$ cat src/rtl/intr_ctrl.sv
// intr_ctrl: vectored interrupt controller with prioritised, maskable, edge-triggered sources and nested service
module intr_ctrl #(
  parameter int NUM_IRQ = 4,
  parameter int NEST_DEPTH = 2,
  parameter int ADDR_W = 8,
  parameter int VEC_BASE = 1,
  parameter logic [NUM_IRQ-1:0] MASK_RST = '1,
  localparam int IDW = (NUM_IRQ > 1) ? $clog2(NUM_IRQ) : 1,
  localparam int DW = $clog2(NEST_DEPTH + 1)
) (
  input  logic               clk,
  input  logic               reset,
  input  logic [NUM_IRQ-1:0] irq,
  input  logic               mask_we,
  input  logic [NUM_IRQ-1:0] mask_data,
  input  logic               pipe_ready,
  input  logic               intr_ack,
  input  logic               rti,
  output logic               intr_req,
  output logic [IDW-1:0]     intr_id,
  output logic [ADDR_W-1:0]  vec_addr,
  output logic               intr_active,
  output logic [DW-1:0]      depth,
  output logic [NUM_IRQ-1:0] pending,
  output logic [NUM_IRQ-1:0] mask
);
  typedef enum logic {IDLE, REQ} state_t;
  state_t r_state, w_next;
  logic [NUM_IRQ-1:0] r_irq_q, r_pend, r_mask, w_elig, w_clr;
  logic [IDW-1:0] r_id, w_top, w_best;
  logic [DW-1:0] r_depth, w_slot;
  logic [IDW-1:0] r_stack [NEST_DEPTH];
  logic w_any, w_push, w_pop;
  always_comb begin
    w_top = '0;
    for (int j = 0; j < NEST_DEPTH; j++) w_top = (DW'(j + 1) == r_depth) ? r_stack[j] : w_top;
  end
  always_comb begin
    w_elig = '0;
    w_best = '0;
    for (int i = NUM_IRQ - 1; i >= 0; i--) begin
      w_elig[i] = r_pend[i] & r_mask[i] & (r_depth == '0 || IDW'(i) < w_top) & (r_depth != DW'(NEST_DEPTH));
      w_best = w_elig[i] ? IDW'(i) : w_best;
    end
  end
  assign w_any  = |w_elig;
  assign w_push = (r_state == REQ) && intr_ack;
  assign w_pop  = rti && (r_depth != '0);
  assign w_slot = r_depth - DW'(w_pop);
  assign w_clr  = w_push ? (NUM_IRQ'(1) << r_id) : '0;
  always_comb begin
    w_next = r_state;
    w_next = (r_state == IDLE) ? ((w_any && pipe_ready) ? REQ : IDLE) : (intr_ack ? IDLE : REQ);
  end
  always_ff @(posedge clk) begin
    if (reset) begin
      r_state <= IDLE;
      r_irq_q <= '0;
      r_pend  <= '0;
      r_mask  <= MASK_RST;
      r_id    <= '0;
      r_depth <= '0;
      for (int j = 0; j < NEST_DEPTH; j++) r_stack[j] <= '0;
    end else begin
      r_state <= w_next;
      r_irq_q <= irq;
      r_pend  <= (r_pend & ~w_clr) | (irq & ~r_irq_q);
      if (mask_we) r_mask <= mask_data;
      if (r_state == IDLE && w_next == REQ) r_id <= w_best;
      r_depth <= r_depth + DW'(w_push) - DW'(w_pop);
      for (int j = 0; j < NEST_DEPTH; j++)
        if (w_push && DW'(j) == w_slot) r_stack[j] <= r_id;
    end
  end
  assign intr_req    = (r_state == REQ);
  assign intr_id     = r_id;
  assign vec_addr    = ADDR_W'(VEC_BASE) + ADDR_W'(r_id);
  assign intr_active = (r_depth != '0);
  assign depth       = r_depth;
  assign pending     = r_pend;
  assign mask        = r_mask;
endmodule
$ cat config.mk
export PLATFORM = asap7
export DESIGN_NAME = intr_ctrl
export DESIGN_NICKNAME = d
export VERILOG_FILES = /design/src/rtl/intr_ctrl.sv
export SDC_FILE = /design/constraint.sdc
export NUM_CORES = 1
export LEC_CHECK = 0
export BUFFER_PORTS_ARGS = -buffer_cell BUFx2_ASAP7_75t_R
export CAP_MARGIN = 15
export CELL_PAD_IN_SITES_DETAIL_PLACEMENT = 1
export CELL_PAD_IN_SITES_GLOBAL_PLACEMENT = 1
export CORE_AREA = 1 1 8.9 6.8
export CORNER = TC
export DETAILED_ROUTE_END_ITERATION = 8
export DIE_AREA = 0 0 9.9 7.8
export MAX_ROUTING_LAYER = M5
export PLACE_DENSITY = 0.74
export SETUP_SLACK_MARGIN = 5.0
export SYNTH_ARGS = -nofsm -noshare
export SYNTH_HDL_FRONTEND = slang
export SYNTH_SLANG_ARGS = --single-unit
$ cat constraint.sdc
# times in ps, capacitances in fF
create_clock -name clk -period 210 [get_ports clk]
set_clock_uncertainty 5 [all_clocks]
set_input_delay 10.5 -clock clk [delete_from_list [all_inputs] [get_ports clk]]
set_output_delay 10.5 -clock clk [all_outputs]
set_load 2 [all_outputs]
; ---- Word-level counts from Yosys, hierarchy flattened
; Memory sizes are Yosys's and may differ from the RTL's.
; Cells that the tools add are included.
[totals]
ff_bits = 17
ram_bits = 4
in_bits = 14
n_memories = 1
[op_classes]
addsub = 4
order_cmp = 3
n_eq_ne = 4
shift = 1
mux = 20
bitwise = 20
n_reduce_logical = 13
[mem_list]
columns = memory, words, word_bits, rd, rd_clocked_by_memory_dff, write_ports, line
row1 = r_stack, 2, 2, 2, 0, 2, 32  ; logic [IDW-1:0] r_stack [NEST_DEPTH];
[op_table]
columns = cell, n
row1 = $mux W2, 8
row2 = $and A1 B1 Y1, 12
row3 = $mux W1, 11
row4 = $and A4 B4 Y4, 2
row5 = $not A4 Y4, 2
row6 = $logic_and A1 B1 Y1, 6
row7 = $eq A1 B2 Y1 const A, 2
row8 = $logic_not A2 Y1, 2
row9 = $lt A1 B2 Y1 const A, 2
row10 = $mux W4, 1
row11 = $or A4 B4 Y4, 1
row12 = $reduce_or A4 Y1, 1
row13 = $shl A1 B2 Y4 const A, 1
row14 = $sub A2 B1 Y2, 2
row15 = $add A1 B2 Y3 const A, 1
row16 = $logic_or A1 B1 Y1, 3
row17 = $add A2 B1 Y2, 1
row18 = $eq A2 B2 Y1 const A, 1
row19 = $lt A2 B2 Y1 const A, 1
row20 = $ne A2 B2 Y1 const B, 1
row21 = $or A1 B1 Y1, 2
row22 = $reduce_bool A2 Y1, 1
row23 = $not A1 Y1, 1

; ---- Longest topological paths before layout
; Gate-level depths: netlist of the first run.
[logic_depth]
depth_word = 12
depth_mapped = 6

; ---- Least setup slack after synthesis of the first run
; No wires, ideal clock.
[synth_path]
path_type = reg-to-reg
start = register r_mask[2], in the netlist mask[2]
end = register r_id[0], in the netlist intr_id[0]
setup_ps = 17.8
arrival_time_ps = 202.9
slack_ps = -15.7
stages_incl_launch_ff = 6
path_buffers = 0
path_cell_list = DFFHQNx1 OR4x1 OAI22x1 OA31x2 OA211x2 OA21x2
[synth_via]
elab_chain_cells = 8
elab_cells_between_ends = 11
cone_classes = mux (5) / bitwise (3) / reduce/logical (3)
[synth_rtl]
columns = element, line
row1 = from (decl), 29  ; logic [NUM_IRQ-1:0] r_irq_q, r_pend, r_mask, w_elig, w_clr;
row2 = from (signal assigned), 68  ; if (mask_we) r_mask <= mask_data;
row3 = $and A1 B1 Y1 * (3 in a row), 42  ; w_elig[i] = r_pend[i] & r_mask[i] & (r_depth == '0 || IDW'(i) < w_top) & (r_depth != DW'(NEST_DEPTH));
row4 = $reduce_or A4 Y1, 46  ; assign w_any = |w_elig;
row5 = $logic_and A1 B1 Y1, 53  ; w_next = (r_state == IDLE) ? ((w_any && pipe_ready) ? REQ : IDLE) : (intr_ack ? IDLE : REQ);
row6 = $mux W1 (2 in a row), 53
row7 = $logic_and A1 B1 Y1, 69  ; if (r_state == IDLE && w_next == REQ) r_id <= w_best;
row8 = to (signal assigned), 69
row9 = to (decl), 30  ; logic [IDW-1:0] r_id, w_top, w_best;
; Every way passes the cells marked *; elsewhere a longest branch is shown, timed or not.
; A chain may end at the register's enable or synchronous reset.

; ---- Final worst setup path of the first run
[layout_path]
start = register r_depth[1], in the netlist depth[1]
end = register r_id[0], in the netlist intr_id[0]
[layout_via]
elab_chain_cells = 12
elab_cells_between_ends = 29
cone_classes = order compare (3) / eq/ne (3) / mux (8) / bitwise (8) / reduce/logical (7)
[layout_rtl]
columns = element, line
row1 = from (decl), 31  ; logic [DW-1:0] r_depth, w_slot;
row2 = from (signal assigned), 70  ; r_depth <= r_depth + DW'(w_push) - DW'(w_pop);
row3 = $eq A1 B2 Y1, 36  ; for (int j = 0; j < NEST_DEPTH; j++) w_top = (DW'(j + 1) == r_depth) ? r_stack[j] : w_top;
row4 = $mux W2 (2 in a row), 36
row5 = $lt A1 B2 Y1 / $lt A2 B2 Y1 (equally long branches), 42
row6 = $logic_or A1 B1 Y1, 42
row7 = $and A1 B1 Y1 (2 in a row), 42
row8 = $reduce_or A4 Y1, 46
row9 = $logic_and A1 B1 Y1, 53
row10 = $mux W1 (2 in a row), 53
row11 = $logic_and A1 B1 Y1, 69
; Several ways; a longest one is shown, not always the timed one.

==> results of run 1 <==
[stage by stage]
stage               util, %  setup TNS (ps)  std cells
floorplan                 -           -10.9        121
global placement       42.0           -13.5        200
detailed placement     42.0           -25.4        200
CTS                    45.9           -16.5        223
global route           47.4           -33.0        227
finish                 47.4           -17.1        227
[final timing paths]
check | from | cells past startpoint | endpoint
setup / recovery | depth[1] | 4 | intr_id[0]
hold / removal | reset | 4 | pending[3]
setup reg to reg | depth[1] | 4 | intr_id[0]
hold reg to reg | r_irq_q[3] | 2 | pending[3]
[flip-flops by register name (all words and copies together) (netlist names)]
register / count
depth: 2
intr_id: 2
intr_req: 1
mask: 4
pending: 4
r_irq_q: 4
r_stack: 2
[cell usage after synthesis (all sizes together)]
library cell	count	area, sq um
AOI22	2	0.292
OR4	2	0.204
OAI21	1	0.117
AND5	1	0.117
TIELO	1	0.0437
OA31	1	0.219
XNOR2	1	0.175
INV	17	0.773
AND2	7	0.612
OA21	4	0.408
OR3	3	0.262
AOI21	2	0.233
OAI22	1	0.146
OA22	1	0.146
AND3	3	0.262
NOR2	11	0.962
NAND2	11	1.02
XOR2	1	0.160
DFFHQN	19	5.54
OA211	6	0.700
BUF	11	0.948
AO21	6	0.525
OR2	5	0.437
[cells by family (layout without fill, tap and decap cells)]
group / count (synthesis) / after routing
simple gates: 43 / 43
buf+inv: 28 / 92
compound gates: 24 / 24
flops: 19 / 19
xor+xnor: 2 / 2
other cells: 1 / 5
[worst max-delay path: stages (launching register included)]
cell and delay, ps:
DFFHQNx2 81, OA211x2 49, OA31x2 26, OA211x2 37, OA21x2 24
[where the power goes]
| part | internal (mW) | switching [mW] |
|---|---|---|
| logic | 0.0413 | 0.0320 |
| registers | 0.114 | 0.00604 |
| clock network | 0.0195 | 0.0327 |
[layout make-up]
class / instances / share of cell area (%)
Clock buffer: 4 / 1.39
Inverter: 17 / 3.81
Multi-Input combinational cell: 69 / 33.5
Sequential cell: 19 / 26.5
Tap cell: 42 / 5.82
Tie cell: 5 / 1.04
Timing Repair Buffer: 71 / 27.9
[routing by layer]
metal	vias to the layer above	share of wire, %	GRT usage (%)
M7	-	0	-
M6	0	0	-
M5	0	3.3	1.32
M4	14	6.2	2.82
M3	45	46	11.1
M2	605	44	12.3
M1	499	-	-
[what timing repair did]
action	4_1_cts	5_1_grt
endpoints found under the setup margin	6	11
setup buffers	1	4
resized for setup	4	9
hold buffers	18	0
endpoints found under the hold margin	16	0
pin swaps	2	2
==> results.json, run 1 <==
{
  "period_share_pct": 106,
  "max_slew_margin_pct": 80.2,
  "synthAdderAreaFrac_pct": 0,
  "syn-mean-instance-area_sq_um": 0.122,
  "period_needed_ps": 222,
  "status": "finished with violations",
  "die_w_microns": 9.90,
  "std_cell_rows": 21,
  "r2r_setup_slack_ps": -12,
  "dr_wl_m4_microns": 21,
  "rsz0062_at_grt": "yes",
  "syn-cell-area_sq_um": 14.3,
  "path_class": "reg -> reg",
  "endpoint_kind": "register",
  "grtUsageTotal_pct": 7.37,
  "final_net_count": 200,
  "worst_slack_ps": -11.9,
  "dp_worst_setup_slack_ps": -17.5,
  "tightest_slew_ps": 63.5,
  "setup_viol": 3,
  "io_pins": 36,
  "grt_max_degree": 11,
  "wl_per_cell_microns": 1.48,
  "grt_pass1_wl_microns": 546,
  "routed_wl_microns": 337,
  "first_global_vias": 1234,
  "multiInputGateArea_sq_um": 7.06,
  "firstDrtPassIters": 2,
  "die_y_microns": 7.80,
  "layout_commonest_cell": "BUFx2",
  "seq_area_sq_um": 5.58,
  "hold_class": "in -> reg",
  "htreeDepth": 1,
  "final_cell_mix": "49 x BUFx2, 20 x BUFx3, 16 x DFFHQNx1",
  "powerDensity_mw_per_mm2": 11700,
  "core-area_sq_um": 44.4,
  "max-vdd-ir-drop_mv": 2.65,
  "dp_hpwl_microns": 262,
  "seq_area_frac_synth_pct": 38.7,
  "synth-seq-cells": 19,
  "root_buffer": "BUFx2",
  "clock_path_buffers": 2,
  "leakage_nw": 20.5,
  "synth_compound_area_share_pct": 19.5,
  "arrival_ps": 262,
  "synth_xor_area_share_pct": 2.34,
  "cts_sinks": 19,
  "clk_pin_slew_ps": 33,
  "synth_simple_gate_area_share_pct": 27.1,
  "antenna_cells": 0,
  "slew_viol_final": 0,
  "area_growth_pct": 47.2,
  "fmax_ghz": 4.51,
  "cts_buffers": 3,
  "start_kind": "register",
  "layout-drive-gt1-share_pct": 58.9,
  "hold_viol": 0,
  "drt_iter0_markers": 13,
  "violations": "negative setup slack",
  "cts_tree": "built",
  "synth_cell_types": 26,
  "placed_cell_area_sq_um": 18.6,
  "clk_latency_ps": 46,
  "drc_errors": 0,
  "finalInstanceArea_sq_um": 21.1,
  "wl_m2_microns": 149,
  "hold_ws_ps": 6.43,
  "p_total_mw": 0.246,
  "synth_comb_area_leader": "simple AND/OR/NAND/NOR gates",
  "cap_violations": 0,
  "worst-path-max-fanout": 6,
  "wl_m3_microns": 154,
  "yosysWarnings": 1,
  "place_congestion": 0.576,
  "synthCells": 117,
  "start_util_pct": 32.2,
  "grt-ovfl-total": 0,
  "die-area_sq_um": 77.2,
  "io_buffer_count": 30,
  "via_count": 1163,
  "worstPathRequired_ps": 250,
  "vias_per_cell": 5.12,
  "fillers": 329,
  "antenna_left": 0
}
No activity file was read; power rests on OpenSTA's default activity.
==> inputs of run 2 (changes only) <==
--- a/config.mk
+++ b/config.mk
@@ -9,10 +9,10 @@
 export CAP_MARGIN = 15
 export CELL_PAD_IN_SITES_DETAIL_PLACEMENT = 1
 export CELL_PAD_IN_SITES_GLOBAL_PLACEMENT = 1
-export CORE_AREA = 1 1 8.9 6.8
+export CORE_AREA = 1 1 9.5 6.4
 export CORNER = TC
 export DETAILED_ROUTE_END_ITERATION = 8
-export DIE_AREA = 0 0 9.9 7.8
+export DIE_AREA = 0 0 10.5 7.4
 export MAX_ROUTING_LAYER = M5
 export PLACE_DENSITY = 0.74
 export SETUP_SLACK_MARGIN = 5.0
==> run 2 against run 1 <==
Compared with the run above:
- the run still ends with negative setup slack unresolved
- register-to-register slack worse by 2 ps
- wire length rose by 7.4%
- design area rose by 0.62%
- critical path type unchanged
- cell count is 0.44% lower
- largest power group unchanged
==> results.json, run 2 (synthesis results as in run 1) <==
{
  "status": "finished with violations",
  "violations": "negative setup slack",
  "period_needed_ps": 224,
  "drt_iter0_markers": 21,
  "dp_hpwl_microns": 276,
  "firstDrtPassIters": 3,
  "root_buffer": "BUFx2",
  "final_net_count": 203,
  "core-area_sq_um": 43.2,
  "htreeDepth": 1,
  "tns_ps": -16.5,
  "instances_no_fill": 226,
  "grt_max_degree": 12,
  "start_kind": "register",
  "io_pins": 36,
  "start_util_pct": 33.1,
  "first_global_vias": 1277,
  "drc_errors": 0,
  "grt_pass1_wl_microns": 585,
  "die_w_microns": 10.5,
  "leakage_nw": 21.0,
  "place_congestion": 0.552,
  "die_y_microns": 7.40,
  "std_cell_rows": 19,
  "area_growth_pct": 48.1,
  "arrival_ps": 266,
  "hold_viol": 0,
  "antenna_left": 0,
  "endpoint_kind": "register",
  "die-area_sq_um": 77.7,
  "max_slew_margin_pct": 76.0,
  "hold_ws_ps": 4.73,
  "p_total_mw": 0.247,
  "cts_sinks": 19,
  "post-route-util_pct": 49.0,
  "cap_violations": 0,
  "layout_commonest_cell": "BUFx2",
  "io_buffer_count": 30,
  "grtUsageTotal_pct": 8.20,
  "tightest_slew_ps": 76.6,
  "worst_slack_ps": -13.7,
  "grt-ovfl-total": 0,
  "rsz0062_at_grt": "yes",
  "fmax_ghz": 4.47,
  "worstPathRequired_ps": 252,
  "final_cell_mix": "49 x BUFx2, 23 x BUFx3, 18 x DFFHQNx1",
  "powerDensity_mw_per_mm2": 11700,
  "routed_wl_microns": 362,
  "clk_pin_slew_ps": 34,
  "wl_per_cell_microns": 1.60,
  "worst-path-max-fanout": 3,
  "slew_viol_final": 0,
  "cts_buffers": 3,
  "layout-drive-gt1-share_pct": 58.0,
  "via_count": 1248,
  "period_share_pct": 107,
  "dp_cells": 196,
  "hold_class": "in -> reg",
  "clk_latency_ps": 47,
  "max-vdd-ir-drop_mv": 2.43,
  "vias_per_cell": 5.52,
  "cts_tree": "built",
  "antenna_cells": 0,
  "path_class": "reg -> reg",
  "setup_viol": 2,
  "clock_path_buffers": 2
}
## run 2: final cells by class
class,instances,area [sq um]
clock buffer,4,0.292
fill,318,22.0
inverter,17,0.816
multi-input combinational,69,7.06
sequential,19,5.55
tap,38,1.11
tie,5,0.219
timing repair buffer,74,6.14
## run 2: path summary, 6_finish.rpt
| check | start | cells past startpoint | endpoint | slack [ps] |
|---|---|---|---|---|
| setup / recovery | r_stack[0][0] | 6 | intr_id[0] | -14 |
| hold / removal | intr_ack | 4 | intr_req | 5 |
| setup reg to reg | r_stack[0][0] | 6 | intr_id[0] | -14 |
| hold reg to reg | r_irq_q[1] | 2 | pending[1] | 54 |
## run 2: stage by stage
step | cell area, sq um | setup slack [ps]
after global placement | 18.6 | -12.6
final | 21.2 | -13.7
after detailed placement | 18.6 | -18.7
after CTS | 21.0 | -14.1
after floorplan | 14.5 | -10.9
after global routing | 21.2 | -18.7
## run 2: metal layers
| metal | up-vias | global-route usage [%] | wire length (microns) |
|---|---|---|---|
| M6 | 0 | - | 0 |
| M1 | 505 | - | - |
| M7 | - | - | 0 |
| M3 | 70 | 12.0 | 156 |
| M4 | 17 | 2.75 | 35 |
| M2 | 656 | 14.1 | 156 |
| M5 | 0 | 1.71 | 13 |
## run 2: worst max-delay path: stages (launching register included)
cell      delay [ps]
DFFHQNx1          65
BUFx3             23
NAND2x1            7
OA211x2           34
OA31x2            28
OA211x2           38
OA21x2            24
## run 2: power by group
part	internal (mW)	switching, mW
Sequential	0.114	0.00610
Clock	0.0195	0.0336
Combinational	0.0417	0.0324
Total	0.175	0.0721
## run 2: what timing repair did
action                                  in CTS  in global routing
setup buffers                                6                  2
hold endpoints to repair                    15                  0
endpoints found under the setup margin       9                 13
gates resized for setup                     10                  2
hold buffers                                18                  0
pin swaps                                    6                 10
==> inputs of run 3 (changes only) <==
--- a/config.mk
+++ b/config.mk
@@ -14,7 +14,7 @@
 export DETAILED_ROUTE_END_ITERATION = 8
 export DIE_AREA = 0 0 10.5 7.4
 export MAX_ROUTING_LAYER = M5
-export PLACE_DENSITY = 0.74
+export PLACE_DENSITY = 0.84
 export SETUP_SLACK_MARGIN = 5.0
 export SYNTH_ARGS = -nofsm -noshare
 export SYNTH_HDL_FRONTEND = slang
==> run 3 against run 2 <==
Compared with the run above:
- the run still ends with negative setup slack unresolved
- maximum frequency is essentially flat
- clock power shrank 1%
- via count shrank 2.9%
- critical path type unchanged
- critical endpoint unchanged
- highest routed layer unchanged
==> results.json, run 3 (synthesis results as in run 1) <==
{
  "status": "finished with violations",
  "violations": "negative setup slack",
  "crit_path_cell_trace": "OR4x1 > OAI22x1 > OA31x2 > OA211x2 > OA21x2",
  "fmax_ghz": 4.47,
  "first_global_vias": 1319,
  "leakage_nw": 21.2,
  "slowest_delay_ps": 68,
  "path_buf_inv": 0,
  "seq_power_share_pct": 49.1,
  "grt_max_degree": 12,
  "hold_class": "in -> reg",
  "clk_pin_slew_ps": 33,
  "die-area_sq_um": 77.7,
  "die_w_microns": 10.5,
  "clk_latency_ps": 46,
  "p_clk_share_pct": 21.4,
  "place_congestion": 0.572,
  "slew_viol_final": 0,
  "antenna_cells": 0,
  "start_util_pct": 33.1,
  "final_net_count": 202,
  "placed_cell_area_sq_um": 18.7,
  "cts_tree": "built",
  "final_cell_mix": "49 x BUFx2, 22 x BUFx3, 18 x DFFHQNx1",
  "endpoint_kind": "register",
  "powerDensity_mw_per_mm2": 11600,
  "power.share.combinational_pct": 29.4,
  "layout-drive-gt1-share_pct": 58.3,
  "wl_per_cell_microns": 1.54,
  "layout_commonest_cell": "BUFx2",
  "intPower_mw": 0.174,
  "power.switching_mw": 0.0711,
  "io_buffer_count": 30,
  "start_kind": "register",
  "finalInstanceArea_sq_um": 21.2,
  "clock_path_buffers": 2,
  "firstDrtPassIters": 3,
  "via_count": 1212,
  "root_buffer": "BUFx2",
  "grtUsageTotal_pct": 7.85,
  "setup_viol": 3,
  "period_needed_ps": 224,
  "dp_cells": 198,
  "max_slew_margin_pct": 76.9,
  "cap_violations": 0,
  "drt_iter0_markers": 34,
  "max-vdd-ir-drop_mv": 2.74,
  "antenna_left": 0,
  "worst-path-max-fanout": 4,
  "worst_slack_ps": -13.5,
  "cts_buffers": 3,
  "arrival_ps": 254,
  "io_pins": 36,
  "instances_no_fill": 225,
  "p_total_mw": 0.245,
  "cpMaxStageDelayCell": "DFFHQNx1",
  "period_share_pct": 106,
  "dp_hpwl_microns": 277,
  "die_y_microns": 7.40,
  "rsz0062_at_grt": "yes",
  "p_sw_share_pct": 29.0,
  "area_growth_pct": 47.9,
  "vias_per_cell": 5.39,
  "drc_errors": 0,
  "cts_sinks": 19,
  "grt_pass1_wl_microns": 576,
  "grt-ovfl-total": 0,
  "tightest_slew_ps": 74.1,
  "std_cell_rows": 19,
  "routed_wl_microns": 347,
  "cp_top_family": "compound AO/OA/AOI/OAI gates",
  "core-area_sq_um": 43.2,
  "worstPathRequired_ps": 241,
  "hold_viol": 0,
  "htreeDepth": 1,
  "path_class": "reg -> reg"
}
[run 3: cell count changes in the layout (fill, tap and decap cells not counted)]
| cell | before | now |
|---|---|---|
| BUFx3 | 23 | 22 |
| BUFx4f | 1 | 0 |
| BUFx6f | 5 | 6 |
| INVx1 | 14 | 13 |
| INVx2 | 2 | 3 |
| INVx4 | 1 | 0 |
| INVx5 | 0 | 1 |
[run 3: layer usage]
| metal | up-vias | wire length (microns) | GRT usage (%) | share of wire (%) |
|---|---|---|---|---|
| M7 | - | 0 | - | 0 |
| M6 | 0 | 0 | - | 0 |
| M5 | 0 | 19 | 2.30 | 5.5 |
| M4 | 21 | 22 | 1.87 | 6.3 |
| M3 | 58 | 163 | 12.9 | 47 |
| M2 | 631 | 143 | 12.2 | 41 |
| M1 | 502 | - | - | - |
[run 3: stage by stage]
stage	util, %	setup WS [ps]	hold slack [ps]	setup TNS, ps
final	49.0	-13.5	4.71	-19.1
after global routing	49.0	-17.5	4.14	-42.0
after CTS	48.4	-13.3	4.37	-17.6
after detailed placement	43.3	-15.7	30.9	-32.6
after global placement	43.3	-10.6	30.3	-17.6
after floorplan	-	-10.9	9.83	-10.9
[run 3: power by group through the flow]
stage / combinational [mW] / clock (mW) / sequential [mW]
floorplan: 0.0410 / 0 / 0.124
global placement: 0.0613 / 0 / 0.124
detailed placement: 0.0623 / 0 / 0.125
CTS: 0.0712 / 0.0537 / 0.120
global route: 0.0758 / 0.0560 / 0.121
finish: 0.0721 / 0.0525 / 0.120
[run 3: what timing repair did]
item	CTS	global route
resized for setup	11	5
endpoints found under the setup margin	9	11
pin swaps	4	2
setup buffers	3	1
hold buffers	19	0
hold endpoints to repair	15	0
[run 3: final cells by class]
class,count,area [sq um]
tap,38,1.11
multi-input combinational,69,7.06
sequential,19,5.55
timing repair buffer,73,6.08
clock buffer,4,0.292
inverter,17,0.846
tie,5,0.219
fill,327,22.1
[run 3: path summary, 6_finish.rpt]
kind | from | endpoint | slack (ps) | cells past startpoint
setup reg to reg | r_stack[0][1] | intr_id[0] | -14 | 5
hold / removal | reset | mask[0] | 5 | 3
setup / recovery | r_stack[0][1] | intr_id[0] | -14 | 5
hold reg to reg | r_irq_q[3] | pending[3] | 57 | 2
[run 3: worst min-delay path, stage by stage]
cell,delay (ps)
BUFx2,15
BUFx2,26
AO21x1,22
